File: src/rtl/debounce_sync_if.sv
// Signal bundle between the raw input source and the debounce/sync stage.
interface debounce_sync_if #(
    parameter int unsigned BOUNCE_W = 8
);
    logic                din;
    logic                q;
    logic                rise;
    logic                fall;
    logic                busy;
    logic [BOUNCE_W-1:0] bounce_cnt;

    // Source side: drives the raw level, observes the conditioned result.
    modport master (
        output din,
        input  q,
        input  rise,
        input  fall,
        input  busy,
        input  bounce_cnt
    );

    // Conditioning stage side.
    modport slave (
        input  din,
        output q,
        output rise,
        output fall,
        output busy,
        output bounce_cnt
    );
endinterface

File: src/rtl/debounce_sync.sv
// Input conditioning: synchronises a raw asynchronous level to clk, rejects
// bounce shorter than DEBOUNCE_CYCLES samples, and reports edges and the
// number of rejected candidates.
module debounce_sync #(
    parameter int unsigned SYNC_STAGES     = 2,
    parameter int unsigned DEBOUNCE_CYCLES = 4,
    parameter int unsigned BOUNCE_W        = 8
) (
    input  logic           clk,
    input  logic           reset,
    debounce_sync_if.slave bus_io
);

    localparam int unsigned CntW = (DEBOUNCE_CYCLES > 1) ? $clog2(DEBOUNCE_CYCLES) : 1;
    localparam logic [CntW-1:0] CntLast = CntW'(DEBOUNCE_CYCLES - 1);

    typedef enum logic [1:0] {
        StStableLo,
        StChkHi,
        StStableHi,
        StChkLo
    } state_e;

    logic [SYNC_STAGES-1:0] sync_q;
    logic                   din_s;

    state_e                 state_q, state_d;
    logic [CntW-1:0]        cnt_q, cnt_d;
    logic                   q_q, q_d;
    logic                   rise_q, rise_d;
    logic                   fall_q, fall_d;
    logic [BOUNCE_W-1:0]    bounce_cnt_q, bounce_cnt_d;
    logic                   reject;
    logic                   busy;

    // Synchroniser chain; only its last stage is seen by the filter.
    always_ff @(posedge clk) begin
        if (reset) begin
            sync_q <= '0;
        end else begin
            sync_q <= {sync_q[SYNC_STAGES-2:0], bus_io.din};
        end
    end

    assign din_s = sync_q[SYNC_STAGES-1];

    // State and registered-output update.
    always_ff @(posedge clk) begin
        if (reset) begin
            state_q      <= StStableLo;
            cnt_q        <= '0;
            q_q          <= 1'b0;
            rise_q       <= 1'b0;
            fall_q       <= 1'b0;
            bounce_cnt_q <= '0;
        end else begin
            state_q      <= state_d;
            cnt_q        <= cnt_d;
            q_q          <= q_d;
            rise_q       <= rise_d;
            fall_q       <= fall_d;
            bounce_cnt_q <= bounce_cnt_d;
        end
    end

    // Next-state logic: qualify a candidate level for DEBOUNCE_CYCLES samples.
    always_comb begin
        state_d = state_q;
        cnt_d   = cnt_q;
        q_d     = q_q;
        rise_d  = 1'b0;
        fall_d  = 1'b0;
        reject  = 1'b0;

        unique case (state_q)
            StStableLo: begin
                if (din_s) begin
                    state_d = StChkHi;
                    cnt_d   = CntW'(1);
                end
            end
            StChkHi: begin
                if (!din_s) begin
                    state_d = StStableLo;
                    cnt_d   = '0;
                    reject  = 1'b1;
                end else if (cnt_q == CntLast) begin
                    state_d = StStableHi;
                    cnt_d   = '0;
                    q_d     = 1'b1;
                    rise_d  = 1'b1;
                end else begin
                    cnt_d = cnt_q + CntW'(1);
                end
            end
            StStableHi: begin
                if (!din_s) begin
                    state_d = StChkLo;
                    cnt_d   = CntW'(1);
                end
            end
            StChkLo: begin
                if (din_s) begin
                    state_d = StStableHi;
                    cnt_d   = '0;
                    reject  = 1'b1;
                end else if (cnt_q == CntLast) begin
                    state_d = StStableLo;
                    cnt_d   = '0;
                    q_d     = 1'b0;
                    fall_d  = 1'b1;
                end else begin
                    cnt_d = cnt_q + CntW'(1);
                end
            end
            default: begin
                state_d = StStableLo;
                cnt_d   = '0;
            end
        endcase
    end

    // Rejected-candidate counter saturates rather than wrapping.
    always_comb begin
        bounce_cnt_d = bounce_cnt_q;
        if (reject && (bounce_cnt_q != {BOUNCE_W{1'b1}})) begin
            bounce_cnt_d = bounce_cnt_q + BOUNCE_W'(1);
        end
    end

    // Output decode: busy straight from the registered state.
    always_comb begin
        busy = (state_q == StChkHi) || (state_q == StChkLo);
    end

    assign bus_io.q          = q_q;
    assign bus_io.rise       = rise_q;
    assign bus_io.fall       = fall_q;
    assign bus_io.busy       = busy;
    assign bus_io.bounce_cnt = bounce_cnt_q;

endmodule

File: src/flat_wrapper.sv
// flat-port wrapper written by rule: the top's interface ports become plain ports
module debounce_sync_flat 
#(
    parameter int unsigned SYNC_STAGES     = 2,
    parameter int unsigned DEBOUNCE_CYCLES = 4,
    parameter int unsigned BOUNCE_W        = 8
)
  (clk, reset, bus_io_din, bus_io_q, bus_io_rise, bus_io_fall, bus_io_busy, bus_io_bounce_cnt);
  debounce_sync_if #(.BOUNCE_W(BOUNCE_W)) bus_io_i ();
  input  logic clk;
  input  logic reset;
  input wire logic [$bits(bus_io_i.din)-1:0] bus_io_din;
  output wire logic [$bits(bus_io_i.q)-1:0] bus_io_q;
  output wire logic [$bits(bus_io_i.rise)-1:0] bus_io_rise;
  output wire logic [$bits(bus_io_i.fall)-1:0] bus_io_fall;
  output wire logic [$bits(bus_io_i.busy)-1:0] bus_io_busy;
  output wire logic [$bits(bus_io_i.bounce_cnt)-1:0] bus_io_bounce_cnt;
  assign bus_io_i.din = bus_io_din;
  assign bus_io_q = bus_io_i.q;
  assign bus_io_rise = bus_io_i.rise;
  assign bus_io_fall = bus_io_i.fall;
  assign bus_io_busy = bus_io_i.busy;
  assign bus_io_bounce_cnt = bus_io_i.bounce_cnt;
  debounce_sync #(.SYNC_STAGES(SYNC_STAGES), .DEBOUNCE_CYCLES(DEBOUNCE_CYCLES), .BOUNCE_W(BOUNCE_W)) u_core (.clk(clk), .reset(reset), .bus_io(bus_io_i));
endmodule
File: config.mk
export PLATFORM = asap7
export DESIGN_NAME = debounce_sync_flat
export DESIGN_NICKNAME = d
export VERILOG_FILES = /design/src/rtl/debounce_sync_if.sv /design/src/rtl/debounce_sync.sv /design/src/flat_wrapper.sv
export SDC_FILE = /design/constraint.sdc
export NUM_CORES = 1
export LEC_CHECK = 0
export BUFFER_PORTS_ARGS = -buffer_cell BUFx2_ASAP7_75t_R
export CORE_MARGIN = 0.5
export CORE_UTILIZATION = 45
export CORNER = TC
export CTS_CLUSTER_DIAMETER = 50
export DETAILED_ROUTE_END_ITERATION = 10
export PLACE_DENSITY = 0.65
export SYNTH_ARGS = -nofsm -noshare
export SYNTH_HDL_FRONTEND = slang
export SYNTH_SLANG_ARGS = --single-unit
File: constraint.sdc
# times in ps, capacitances in fF
create_clock -name clk -period 300 [get_ports clk]
set_input_delay 15 -clock clk [delete_from_list [all_inputs] [get_ports clk]]
set_output_delay 15 -clock clk [all_outputs]
set_load 0.5 [all_outputs]
# Yosys cells after proc, flatten, opt, wreduce, memory -nomap -nowiden
# Index checks and enable logic that the tools add are counted.
[totals]
regBits = 17
latchBits = 0
mem_bits_rw = 0
romBits = 0
elab_cells = 55
n_memories = 0
[classes]
add_sub_neg = 2
mul = 0
div_mod_pow = 0
magnitude_cmp = 0
n_eq_ne = 13
n_shift = 0
mux = 21
bitwise_logic = 3
n_reduce_logical = 9
[op_table]
columns = ["operator", "count"]
rows = [
  ["2-bit two-way mux", 10],
  ["2-bit case mux with 4 select lines", 2],
  ["8-bit by 1-bit adder with 8-bit output, second input constant", 1],
  ["2-bit by 1-bit != test with 1-bit output, second input constant", 4],
  ["8-bit != test, second input constant", 1],
  ["1-bit two-way mux", 7],
  ["2-bit == test, second input constant", 3],
  ["3-bit OR reduction", 2],
  ["5-bit AND reduction", 1],
  ["2-bit != test, second input constant", 2],
  ["1-bit case mux with 2 select lines", 2],
  ["4-bit AND reduction", 1],
  ["3-bit by 1-bit != test with 1-bit output, second input constant", 1],
  ["3-bit != test, second input constant", 1],
  ["1-bit NOT", 3],
  ["2-bit by 1-bit adder with 2-bit output, second input constant", 1],
  ["2-bit by 1-bit == test with 1-bit output, second input constant", 1],
  ["2-bit zero test", 1],
  ["2-bit AND reduction", 1],
  ["2-bit nonzero test", 1],
  ["1-bit logical AND", 1],
  ["1-bit logical OR", 1],
]

# Logic depth before layout (Yosys ltp)
# Gate-level depths: netlist (run 1).
[depth]
depth_word = 4
depth_mapped = 5
depth_no_buf = 4

# Least setup slack after synthesis (run 1)
# No wires, ideal clock.
[synth_path]
path_type = "reg2reg"
start = "register u_core.bounce_cnt_q[3], in the netlist u_core.bus_io.bounce_cnt[3]"
end = "register u_core.bounce_cnt_q[1], in the netlist u_core.bus_io.bounce_cnt[1]"
arrival_ps = 209.6
required_ps = 282.8
path_slack_ps = 73.2
stages_incl_launch_ff = 5
path_buffers = 0
period_less_slack_ps = 226.8
cell_sequence = "DFFHQNx1 -> OR5x1 -> OA211x2 -> XNOR2x2 -> AND2x2"
[synth_via]
elab_chain_cells = 2
[synth_rtl]
columns = ["item", "line", "rtl"]
rows = [
  ["from (decl)", "debounce_sync.sv:32", "logic [BOUNCE_W-1:0] bounce_cnt_q, bounce_cnt_d;"],
  ["from (signal assigned)", "debounce_sync.sv:62", "bounce_cnt_q <= bounce_cnt_d;"],
  ["8-bit != test", "debounce_sync.sv:126", "if (reject && (bounce_cnt_q != {BOUNCE_W{1'b1}})) begin"],
  ["1-bit logical AND", "debounce_sync.sv:126", ""],
]
# Every way passes these cells.
# A chain may end at the register's enable or synchronous reset.

# Final worst setup path (run 1)
# Ends and elaborated chain as after synthesis.

==> results of run 1 <==
power groups by stage:
stage,combinational [mW],clock (mW),sequential [mW]
2_1_floorplan,0.00403,0,0.0711
3_3_place_gp,0.00444,0,0.0715
3_5_place_dp,0.00447,0,0.0715
4_1_cts,0.00513,0.0466,0.0685
5_1_grt,0.00540,0.0485,0.0685
6_report,0.00512,0.0459,0.0685
how the worst max path moves through the flow:
stage                                                    end  slack (ps)
detailed placement  u_core.bus_io.bounce_cnt[1]$_SDFFE_PP0P_          64
finish              u_core.bus_io.bounce_cnt[1]$_SDFFE_PP0P_          60
floorplan           u_core.bus_io.bounce_cnt[1]$_SDFFE_PP0P_          73
global placement    u_core.bus_io.bounce_cnt[1]$_SDFFE_PP0P_          66
CTS                 u_core.bus_io.bounce_cnt[1]$_SDFFE_PP0P_          61
global route        u_core.bus_io.bounce_cnt[1]$_SDFFE_PP0P_          55
synthesized netlist by cell type, drive strengths merged:
library cell	count	area, um^2
OR5	1	0.117
AND3	6	0.539
INV	20	0.875
OA211	3	0.350
NAND2	2	0.175
AOI21	1	0.117
AO21	2	0.175
XOR2	1	0.160
NOR3	1	0.160
OR4	4	0.423
AO221	1	0.160
BUF	4	0.306
DFFHQN	17	4.96
AOI211	1	0.175
NOR2	6	0.525
OAI21	2	0.233
AO32	1	0.117
OR3	6	0.525
OA21	4	0.408
AND2	3	0.262
XNOR2	3	0.496
cells by family after synthesis:
family	synth area share [%]
simple gates	24.2
buf+inv	10.5
flops	44.0
compound gates	15.4
xor+xnor	5.83
area by class of cell:
class                      instances  area, um^2
sequential                        17        4.96
clock buffer                       4       0.423
multi-input combinational         48        5.12
tap                               36        1.05
fill                             135        10.2
timing repair buffer              17        1.24
inverter                          20       0.875
state kept, by name, summed over array words and instances (netlist names):
name,count
u_core.state_q,2
u_core.sync_q,2
u_core.bus_io.bounce_cnt,8
u_core.bus_io.rise,1
u_core.bus_io.fall,1
u_core.bus_io.q,1
u_core.cnt_q,2
layer usage:
| layer | part of all wire [%] | global-route usage [%] | vias up |
|---|---|---|---|
| M1 | - | - | 321 |
| M2 | 41 | 14.8 | 389 |
| M3 | 46 | 11.9 | 37 |
| M4 | 8.9 | 4.36 | 11 |
| M5 | 3.0 | 2.37 | 0 |
| M6 | 0 | 0 | 0 |
| M7 | 0 | 0 | - |
what timing repair did:
| item | CTS | global route |
|---|---|---|
| setup buffers | 0 | 0 |
| hold buffers | 3 | 0 |
| hold endpoints to repair | 4 | 0 |
worst max-delay path, delay by kind of cell, from the launching register on:
kind                      cells  cell delay, ps
xor gates and xnor gates      1              31
AOI/OAI and AO/OA             1              43
DFF                           1              73
and+or+nand+nor               2              81
==> flow_summary.json, run 1 <==
{
  "status": "completed",
  "swShare_pct": 21.3,
  "slowest_stage": "DFFHQNx1",
  "avgSynthCellArea_um2": 0.126,
  "r2r_start": "u_core.bus_io.bounce_cnt[3]$_SDFFE_PP0P_",
  "via_per_inst": 5.34,
  "setup_viol": 0,
  "cts_num_sinks": 17,
  "hp-class": "primary input to flip-flop",
  "wl_m4_um": 15,
  "cp-start-kind": "flip-flop",
  "dieHeight_um": 6.00,
  "grt_pass1_vias": 737,
  "total_power_uw": 120,
  "track_usage_pct": 6.73,
  "firstDrtPassIters": 2,
  "placementRows": 18,
  "num_vias": 758,
  "initial_utilization_pct": 47.1,
  "fmax_ghz": 4.17,
  "stdcell_area_um2": 13.7,
  "chipWidth_um": 6.00,
  "dp_slack_ps": 64.3,
  "p_leak_nw": 12.2,
  "clk_pin_slew_ps": 33,
  "cap_violations": 0,
  "worstMarginPinSlew_ps": 74.4,
  "sequentialPowerShare_pct": 57.3,
  "hp-start": "reset",
  "hpwl_um": 122,
  "crit_chain": "OR5x1 -> OA211x2 -> XNOR2x2 -> AND2x2",
  "drtIter0Drc": 16,
  "drive_above_1_share_pct": 34.9,
  "place_inst": 135,
  "wl_um": 169,
  "whs_endpoint": "u_core.sync_q[1]$_SDFF_PP0_",
  "period_share_pct": 80.0,
  "finalNonFillerCells": 142,
  "slew_headroom_pct": 76.8,
  "ant_nets": 0,
  "m3WireLength_um": 78,
  "hold_viol_final": 0,
  "clockBufferDepth": 2,
  "crit_path_end_kind": "flip-flop",
  "peakVddDrop_v": 0.00497,
  "drv_slew": 0,
  "period_needed_ps": 240,
  "cts_resized": 0,
  "rr_endpoint": "u_core.bus_io.bounce_cnt[1]$_SDFFE_PP0P_",
  "m2Wirelength_um": 69,
  "hold_slack_ps": 4.33,
  "cp_max_fo": 5,
  "route.detailed.drc": 0,
  "worstSetupPathType": "flip-flop to flip-flop",
  "coreArea_um2": 23.9,
  "seq_area_frac_synth_pct": 44.0,
  "p_clk_share_pct": 38.4,
  "pin_count": 15,
  "grt_pass1_wl_um": 292,
  "power_switching_uw": 25.4,
  "holdPathStages": 3,
  "fin_tns_setup_ps": 0,
  "ys_types": 25,
  "reg2reg_slack_ps": 60,
  "place_area_um2": 13.0,
  "synth_warnings": 1,
  "syn2layout_area_growth_pct": 21.4,
  "grt-ovfl-total": 0,
  "netlist_instances": 89,
  "intPower_uw": 94.1,
  "n_antenna_cell": 0,
  "synthesis.area_um2": 11.3,
  "cts_max_level": 1,
  "power_density_nw_per_um2": 8750,
  "port_buffers": 14,
  "cts_buffers": 3,
  "worst_slack_ps": 60.0,
  "reg2reg_depth": 4,
  "synth_nets": 92,
  "worstPathRequired_ps": 333,
  "gp_routability_congestion": 0.485,
  "final_nets": 110,
  "rsz0062_at_grt": "no",
  "post-route-util_pct": 57.2,
  "clock_latency_ps": 46,
  "die-area_um2": 36.0,
  "arrival_ps": 273,
  "skew_ps": 4.88,
  "startpoint": "u_core.bus_io.bounce_cnt[3]$_SDFFE_PP0P_",
  "ys_ff_latch": 17,
  "routedWlPerCell_um": 1.19,
  "root_buffer": "BUFx2",
  "grt_max_degree": 12,
  "combPwrFrac_pct": 4.3,
  "final_cell_mix": "20 x INVx1, 20 x BUFx2, 17 x DFFHQNx1",
  "critPathMaxStageDelay_ps": 73,
  "tritoncts": "done"
}
(Power assumes the default switching activity.)
==> run 2: changes to the inputs <==
--- a/config.mk
+++ b/config.mk
@@ -5,13 +5,14 @@
 export SDC_FILE = /design/constraint.sdc
 export NUM_CORES = 1
 export LEC_CHECK = 0
+export ABC_AREA = 1
 export BUFFER_PORTS_ARGS = -buffer_cell BUFx2_ASAP7_75t_R
 export CORE_MARGIN = 0.5
 export CORE_UTILIZATION = 45
 export CORNER = TC
 export CTS_CLUSTER_DIAMETER = 50
 export DETAILED_ROUTE_END_ITERATION = 10
-export PLACE_DENSITY = 0.65
+export PLACE_DENSITY = 0.66
 export SYNTH_ARGS = -nofsm -noshare
 export SYNTH_HDL_FRONTEND = slang
 export SYNTH_SLANG_ARGS = --single-unit
==> constraint.sdc (replaced) <==
# times in ps, capacitances in fF
create_clock -name clk -period 190 [get_ports clk]
set_input_delay 9.5 -clock clk [delete_from_list [all_inputs] [get_ports clk]]
set_output_delay 9.5 -clock clk [all_outputs]
set_load 0.5 [all_outputs]
==> run 2 against run 1 <==
The run now ends with negative setup slack unresolved. Flip-flop and latch count did not move. Hold slack gained 4.7 ps. Fmax up 22%. Register-to-register slack got worse by 66 ps. Core utilization increased by 10 points. Global-route usage rose by 0.40 points. Total power rose by 63%. Area after synthesis increased by 13%.
==> flow_summary.json, run 2 <==
{
  "netlist_top_cells_area": "DFFHQNx1 39%, OAI21x1 7.3%, AOI21x1 6.4%, NAND2x1 6.2%, NOR2x1 6.2%",
  "total_power_uw": 195,
  "drv_slew": 0,
  "m3WireLength_um": 106,
  "slowest_stage": "DFFHQNx1",
  "seq_area_frac_synth_pct": 38.8,
  "grt_pass1_wl_um": 357,
  "root_buffer": "BUFx2",
  "gp_routability_congestion": 0.501,
  "synthFlopType": "DFFHQNx1",
  "fmax_ghz": 5.10,
  "tritoncts": "done",
  "synthArstFlopShare_pct": 0,
  "period_needed_ps": 196,
  "num_vias": 914,
  "sequentialPowerShare_pct": 55.1,
  "hpwl_um": 167,
  "setup_viol": 8,
  "netlist_instances": 100,
  "clk_pin_slew_ps": 31,
  "mostFrequentLayoutCell": "BUFx3",
  "peakVddDrop_v": 0.00629,
  "cpMostUsedCell": "NOR2x2",
  "cp.buffers_inverters": 0,
  "p_leak_nw": 19.0,
  "hp-class": "primary input to flip-flop",
  "route.detailed.drc": 0,
  "largest_register_ffs": 8,
  "synth_warnings": 1,
  "via_per_inst": 4.97,
  "ant_nets": 0,
  "coreArea_um2": 26.9,
  "power_switching_uw": 43.0,
  "chipWidth_um": 6.33,
  "clockBufferDepth": 2,
  "synth_common_cells": "17 x DFFHQNx1, 17 x INVx1, 9 x NAND2x1, 9 x NOR2x1, 8 x OAI21x1",
  "worstPathRequired_ps": 224,
  "die-area_um2": 40.0,
  "wl_m4_um": 10,
  "swShare_pct": 22.0,
  "arrival_ps": 230,
  "syn2layout_area_growth_pct": 41.4,
  "dr.max_layer_used": "M5",
  "startpoint": "u_core.sync_q[1]$_SDFF_PP0_",
  "cts_max_level": 1,
  "reg2reg_slack_ps": -6,
  "pin_count": 15,
  "n_antenna_cell": 0,
  "power_density_nw_per_um2": 10800,
  "intPower_uw": 152,
  "reg2reg_depth": 5,
  "grt_pass1_vias": 929,
  "grt_max_degree": 11,
  "critPathTopFamily": "simple AND/OR/NAND/NOR gates",
  "fin_tns_setup_ps": -18.4,
  "crit_chain": "XNOR2x1 -> NAND2x2 -> NOR2x2 -> AND2x4 -> NOR2x2",
  "yosysTopAreaCellShare_pct": 38.8,
  "avgSynthCellArea_um2": 0.128,
  "clock_latency_ps": 45,
  "r2r_start": "u_core.sync_q[1]$_SDFF_PP0_",
  "drive_above_1_share_pct": 50.7,
  "port_buffers": 14,
  "worst_slack_ps": -6.06,
  "m2Wirelength_um": 84,
  "violations": "negative setup slack",
  "cts_num_sinks": 17,
  "cts_buffers": 3,
  "worstMarginPinSlew_ps": 43.2,
  "cp-start-kind": "flip-flop",
  "grt-ovfl-total": 0,
  "crit_path_end_kind": "flip-flop",
  "routedWlPerCell_um": 1.14,
  "firstDrtPassIters": 2,
  "rsz0062_at_grt": "yes",
  "dieHeight_um": 6.33,
  "ys_types": 21,
  "drtIter0Drc": 1,
  "yosys.area.top_type": "DFFHQNx1",
  "initial_utilization_pct": 47.5,
  "wl_um": 210,
  "rr_endpoint": "u_core.bus_io.bounce_cnt[0]$_SDFFE_PP0P_",
  "combPwrFrac_pct": 7.8,
  "cap_violations": 0,
  "worstSetupPathType": "flip-flop to flip-flop",
  "period_share_pct": 103,
  "critical_path_depth": 5,
  "synth_nets": 103,
  "final_nets": 150,
  "skew_ps": 3.22,
  "final_cell_mix": "23 x BUFx3, 21 x BUFx2, 17 x DFFHQNx1",
  "synthesis.area_um2": 12.8,
  "placementRows": 19,
  "ys_ff_latch": 17,
  "crit_end": "u_core.bus_io.bounce_cnt[0]$_SDFFE_PP0P_",
  "hold_viol_final": 0,
  "track_usage_pct": 7.14,
  "status": "complete, but fails checks",
  "critPathMaxStageDelay_ps": 63,
  "p_clk_share_pct": 37.2,
  "cp_max_fo": 7,
  "slew_headroom_pct": 86.5
}
[run 2: tightest hold or removal path, cell delays in order]
cell	delay, ps
BUFx2	13
BUFx2	18
INVx2	12
OA21x2	19
[run 2: area by class of cell]
cell class | instances | area [um^2]
Inverter | 20 | 0.962
Clock buffer | 4 | 0.423
Sequential cell | 17 | 4.96
Fill cell | 159 | 8.81
Multi-Input combinational cell | 62 | 7.00
Timing Repair Buffer | 43 | 3.62
Tap cell | 38 | 1.11
[run 2: power by group through the flow]
stage	sequential, mW	clock [mW]	combinational, mW
final	0.108	0.0726	0.0152
after global routing	0.108	0.0767	0.0160
after CTS	0.108	0.0740	0.0148
after detailed placement	0.112	0	0.0130
after global placement	0.112	0	0.0128
after floorplan	0.112	0	0.00825
[run 2: cell families after synthesis]
logic type / share of synthesized area, %
AND/OR/NAND/NOR: 28.5
AO/OA/AOI/OAI: 19.7
buffers and inverters: 7.76
flip-flops: 38.8
XOR/XNOR: 5.14
[run 2: worst min-delay path by stage]
stage	start	to	slack, ps	cells after the start
after floorplan	bus_io_din	u_core.sync_q[0]$_SDFF_PP0_	17	1
after global routing	reset	u_core.bus_io.q$_SDFFE_PP0P_	9	4
final	reset	u_core.bus_io.q$_SDFFE_PP0P_	9	4
after global placement	bus_io_din	u_core.sync_q[0]$_SDFF_PP0_	34	2
after CTS	reset	u_core.bus_io.q$_SDFFE_PP0P_	8	4
after detailed placement	bus_io_din	u_core.sync_q[0]$_SDFF_PP0_	34	2
[run 2: timing repair]
| action | 4_1_cts | 5_1_grt |
|---|---|---|
| endpoints found under the setup margin | 8 | 12 |
| pin swaps | 9 | 5 |
| endpoints found under the hold margin | 11 | 0 |
| gates resized for setup | 2 | 5 |
| hold buffers | 4 | 0 |
| cloned | 0 | 0 |
| setup buffers | 2 | 1 |
[run 2: layer usage]
metal / vias to the layer above / global-route usage, %
M5: 0 / 3.83
M6: 0 / 0
M2: 470 / 14.8
M3: 31 / 13.8
M4: 13 / 2.69
M1: 400 / -
M7: - / 0
[run 2: through the flow]
stage | instance area (um^2) | util, % | worst slack [ps] | std cells | hold slack (ps)
CTS | 17.8 | 66.3 | -8.14 | 183 | 7.68
global route | 18.1 | 67.2 | -15.2 | 184 | 8.70
global placement | 16.8 | 62.3 | -7.39 | 173 | 33.5
detailed placement | 16.8 | 62.3 | -8.72 | 173 | 33.7
finish | 18.1 | 67.2 | -6.06 | 184 | 9.04
floorplan | 12.8 | - | -31.6 | 100 | 16.6
==> run 3: changes to the inputs <==
--- a/config.mk
+++ b/config.mk
@@ -13,6 +13,7 @@
 export CTS_CLUSTER_DIAMETER = 50
 export DETAILED_ROUTE_END_ITERATION = 10
 export PLACE_DENSITY = 0.66
+export RECOVER_POWER = 100
 export SYNTH_ARGS = -nofsm -noshare
 export SYNTH_HDL_FRONTEND = slang
 export SYNTH_SLANG_ARGS = --single-unit
==> run 3 against run 2 <==
The flow still finishes with violations (negative setup slack). Die area unchanged. Cell area about the same. Fmax unchanged. Sequential power about the same. Hold slack unchanged. Combinational power about the same. Clock power about the same. Total power unchanged. Sequential share of layout area about the same. Register-to-register slack about the same. Critical endpoint unchanged. Largest power group unchanged. Highest routed layer unchanged.
==> flow_summary.json, run 3 (synthesis gave the netlist of run 2 again) <==
{
  "worst_slack_ps": -6.06,
  "hold_slack_ps": 9.04,
  "use_m3_pct": 13.8,
  "pin_count": 15,
  "worstMarginPinSlew_ps": 43.2,
  "gp_routability_congestion": 0.501,
  "power_density_nw_per_um2": 10800,
  "clk_pin_slew_ps": 31,
  "place_area_um2": 16.8,
  "swShare_pct": 22.0,
  "final_cell_mix": "22 x BUFx2, 22 x BUFx3, 17 x DFFHQNx1",
  "final_nets": 150,
  "period_share_pct": 103,
  "stdcell_area_um2": 18.1,
  "syn2layout_area_growth_pct": 41.3,
  "grt_max_degree": 11,
  "cts_buffers": 3,
  "status": "complete, but fails checks",
  "clock_latency_ps": 45,
  "initial_utilization_pct": 47.5,
  "p_leak_nw": 19.0,
  "die-area_um2": 40.0,
  "slew_headroom_pct": 86.5,
  "route.detailed.drc": 0,
  "total_power_uw": 195,
  "n_fill_cell": 158,
  "largest_register_ffs": 8,
  "power_switching_uw": 43.0,
  "drtIter0Drc": 1,
  "fmax_ghz": 5.10,
  "cp-start-kind": "flip-flop",
  "sequentialPowerShare_pct": 55.1,
  "routedWlPerCell_um": 1.14,
  "p_clk_share_pct": 37.2,
  "m2_usage_pct": 14.8,
  "grt_pass1_vias": 929,
  "hold_viol_final": 0,
  "post-route-util_pct": 67.2,
  "grt-ovfl-total": 0,
  "grt_pass1_wl_um": 357,
  "n_antenna_cell": 0,
  "ant_nets": 0,
  "worstPathRequired_ps": 224,
  "rsz0062_at_grt": "yes",
  "arrival_ps": 230,
  "drv_slew": 0,
  "skew_ps": 3.22,
  "intPower_uw": 152,
  "cts_max_level": 1,
  "root_buffer": "BUFx2",
  "violations": "negative setup slack",
  "chipWidth_um": 6.33,
  "period_needed_ps": 196,
  "wl_um": 210,
  "setup_viol": 8,
  "track_usage_pct": 7.14,
  "crit_path_end_kind": "flip-flop",
  "hp-class": "primary input to flip-flop",
  "cp_max_fo": 7,
  "worstSetupPathType": "flip-flop to flip-flop",
  "gr-usage-m4_pct": 2.69,
  "peakVddDrop_v": 0.00629,
  "combPwrFrac_pct": 7.8,
  "placementRows": 19,
  "clockBufferDepth": 2,
  "busiest_layer": "M2",
  "drive_above_1_share_pct": 50.7,
  "hpwl_um": 167,
  "tritoncts": "done",
  "coreArea_um2": 26.9,
  "num_vias": 914,
  "cap_violations": 0,
  "via_per_inst": 4.97,
  "cts_num_sinks": 17,
  "dieHeight_um": 6.33,
  "dp_slack_ps": -8.72,
  "port_buffers": 14,
  "firstDrtPassIters": 2
}
## run 3: cell types whose count changed in the layout (fill, tap and decap cells not counted)
cell and delta:
BUFx3 -1, BUFx2 +1
## run 3: layout make-up
class                   count  area, um^2  share of cell area, %
multi-input cells          62        7.00                   38.8
clock buffers               4       0.423                   2.34
well taps                  38        1.11                   6.14
flip-flops and latches     17        4.96                   27.5
repair buffers             43        3.60                   20.0
inverters                  20       0.962                   5.33
## run 3: power by group through the flow
stage          registers, mW  logic [mW]  clock network, mW
3_5_place_dp           0.112      0.0130                  0
3_3_place_gp           0.112      0.0128                  0
4_1_cts                0.108      0.0148             0.0740
6_report               0.108      0.0152             0.0726
5_1_grt                0.108      0.0160             0.0767
2_1_floorplan          0.112     0.00825                  0
## run 3: stage by stage
| stage | TNS (ps) | instances |
|---|---|---|
| after floorplan | -180 | 100 |
| after global placement | -23.9 | 173 |
| after detailed placement | -33.3 | 173 |
| after CTS | -25.6 | 183 |
| after global routing | -99.6 | 184 |
| final | -18.4 | 184 |
## run 3: worst max-delay path: stages, from the launching register on
cell,delay [ps]
DFFHQNx1,63
XNOR2x1,32
NAND2x2,23
NOR2x2,27
AND2x4,28
NOR2x2,9
## run 3: worst paths after layout
check	slack, ps	to	from	depth (start not counted)
min reg2reg	49	u_core.sync_q[1]$_SDFF_PP0_	u_core.sync_q[0]$_SDFF_PP0_	1
max	-6	u_core.bus_io.bounce_cnt[0]$_SDFFE_PP0P_	u_core.sync_q[1]$_SDFF_PP0_	5
max reg2reg	-6	u_core.bus_io.bounce_cnt[0]$_SDFFE_PP0P_	u_core.sync_q[1]$_SDFF_PP0_	5
min	9	u_core.bus_io.q$_SDFFE_PP0P_	reset	4
## run 3: what timing repair did
item	CTS	global route
setup endpoints to repair	8	12
gates resized for setup	2	5
hold buffers	4	0
hold endpoints to repair	11	0
pin swaps	9	5
gates cloned	0	0
setup buffers	2	1
## run 3: per-layer routing
layer,routed length (um),up-vias
M1,-,400
M2,84,470
M3,106,31
M4,10,13
M5,8,0
M6,0,0
M7,0,-
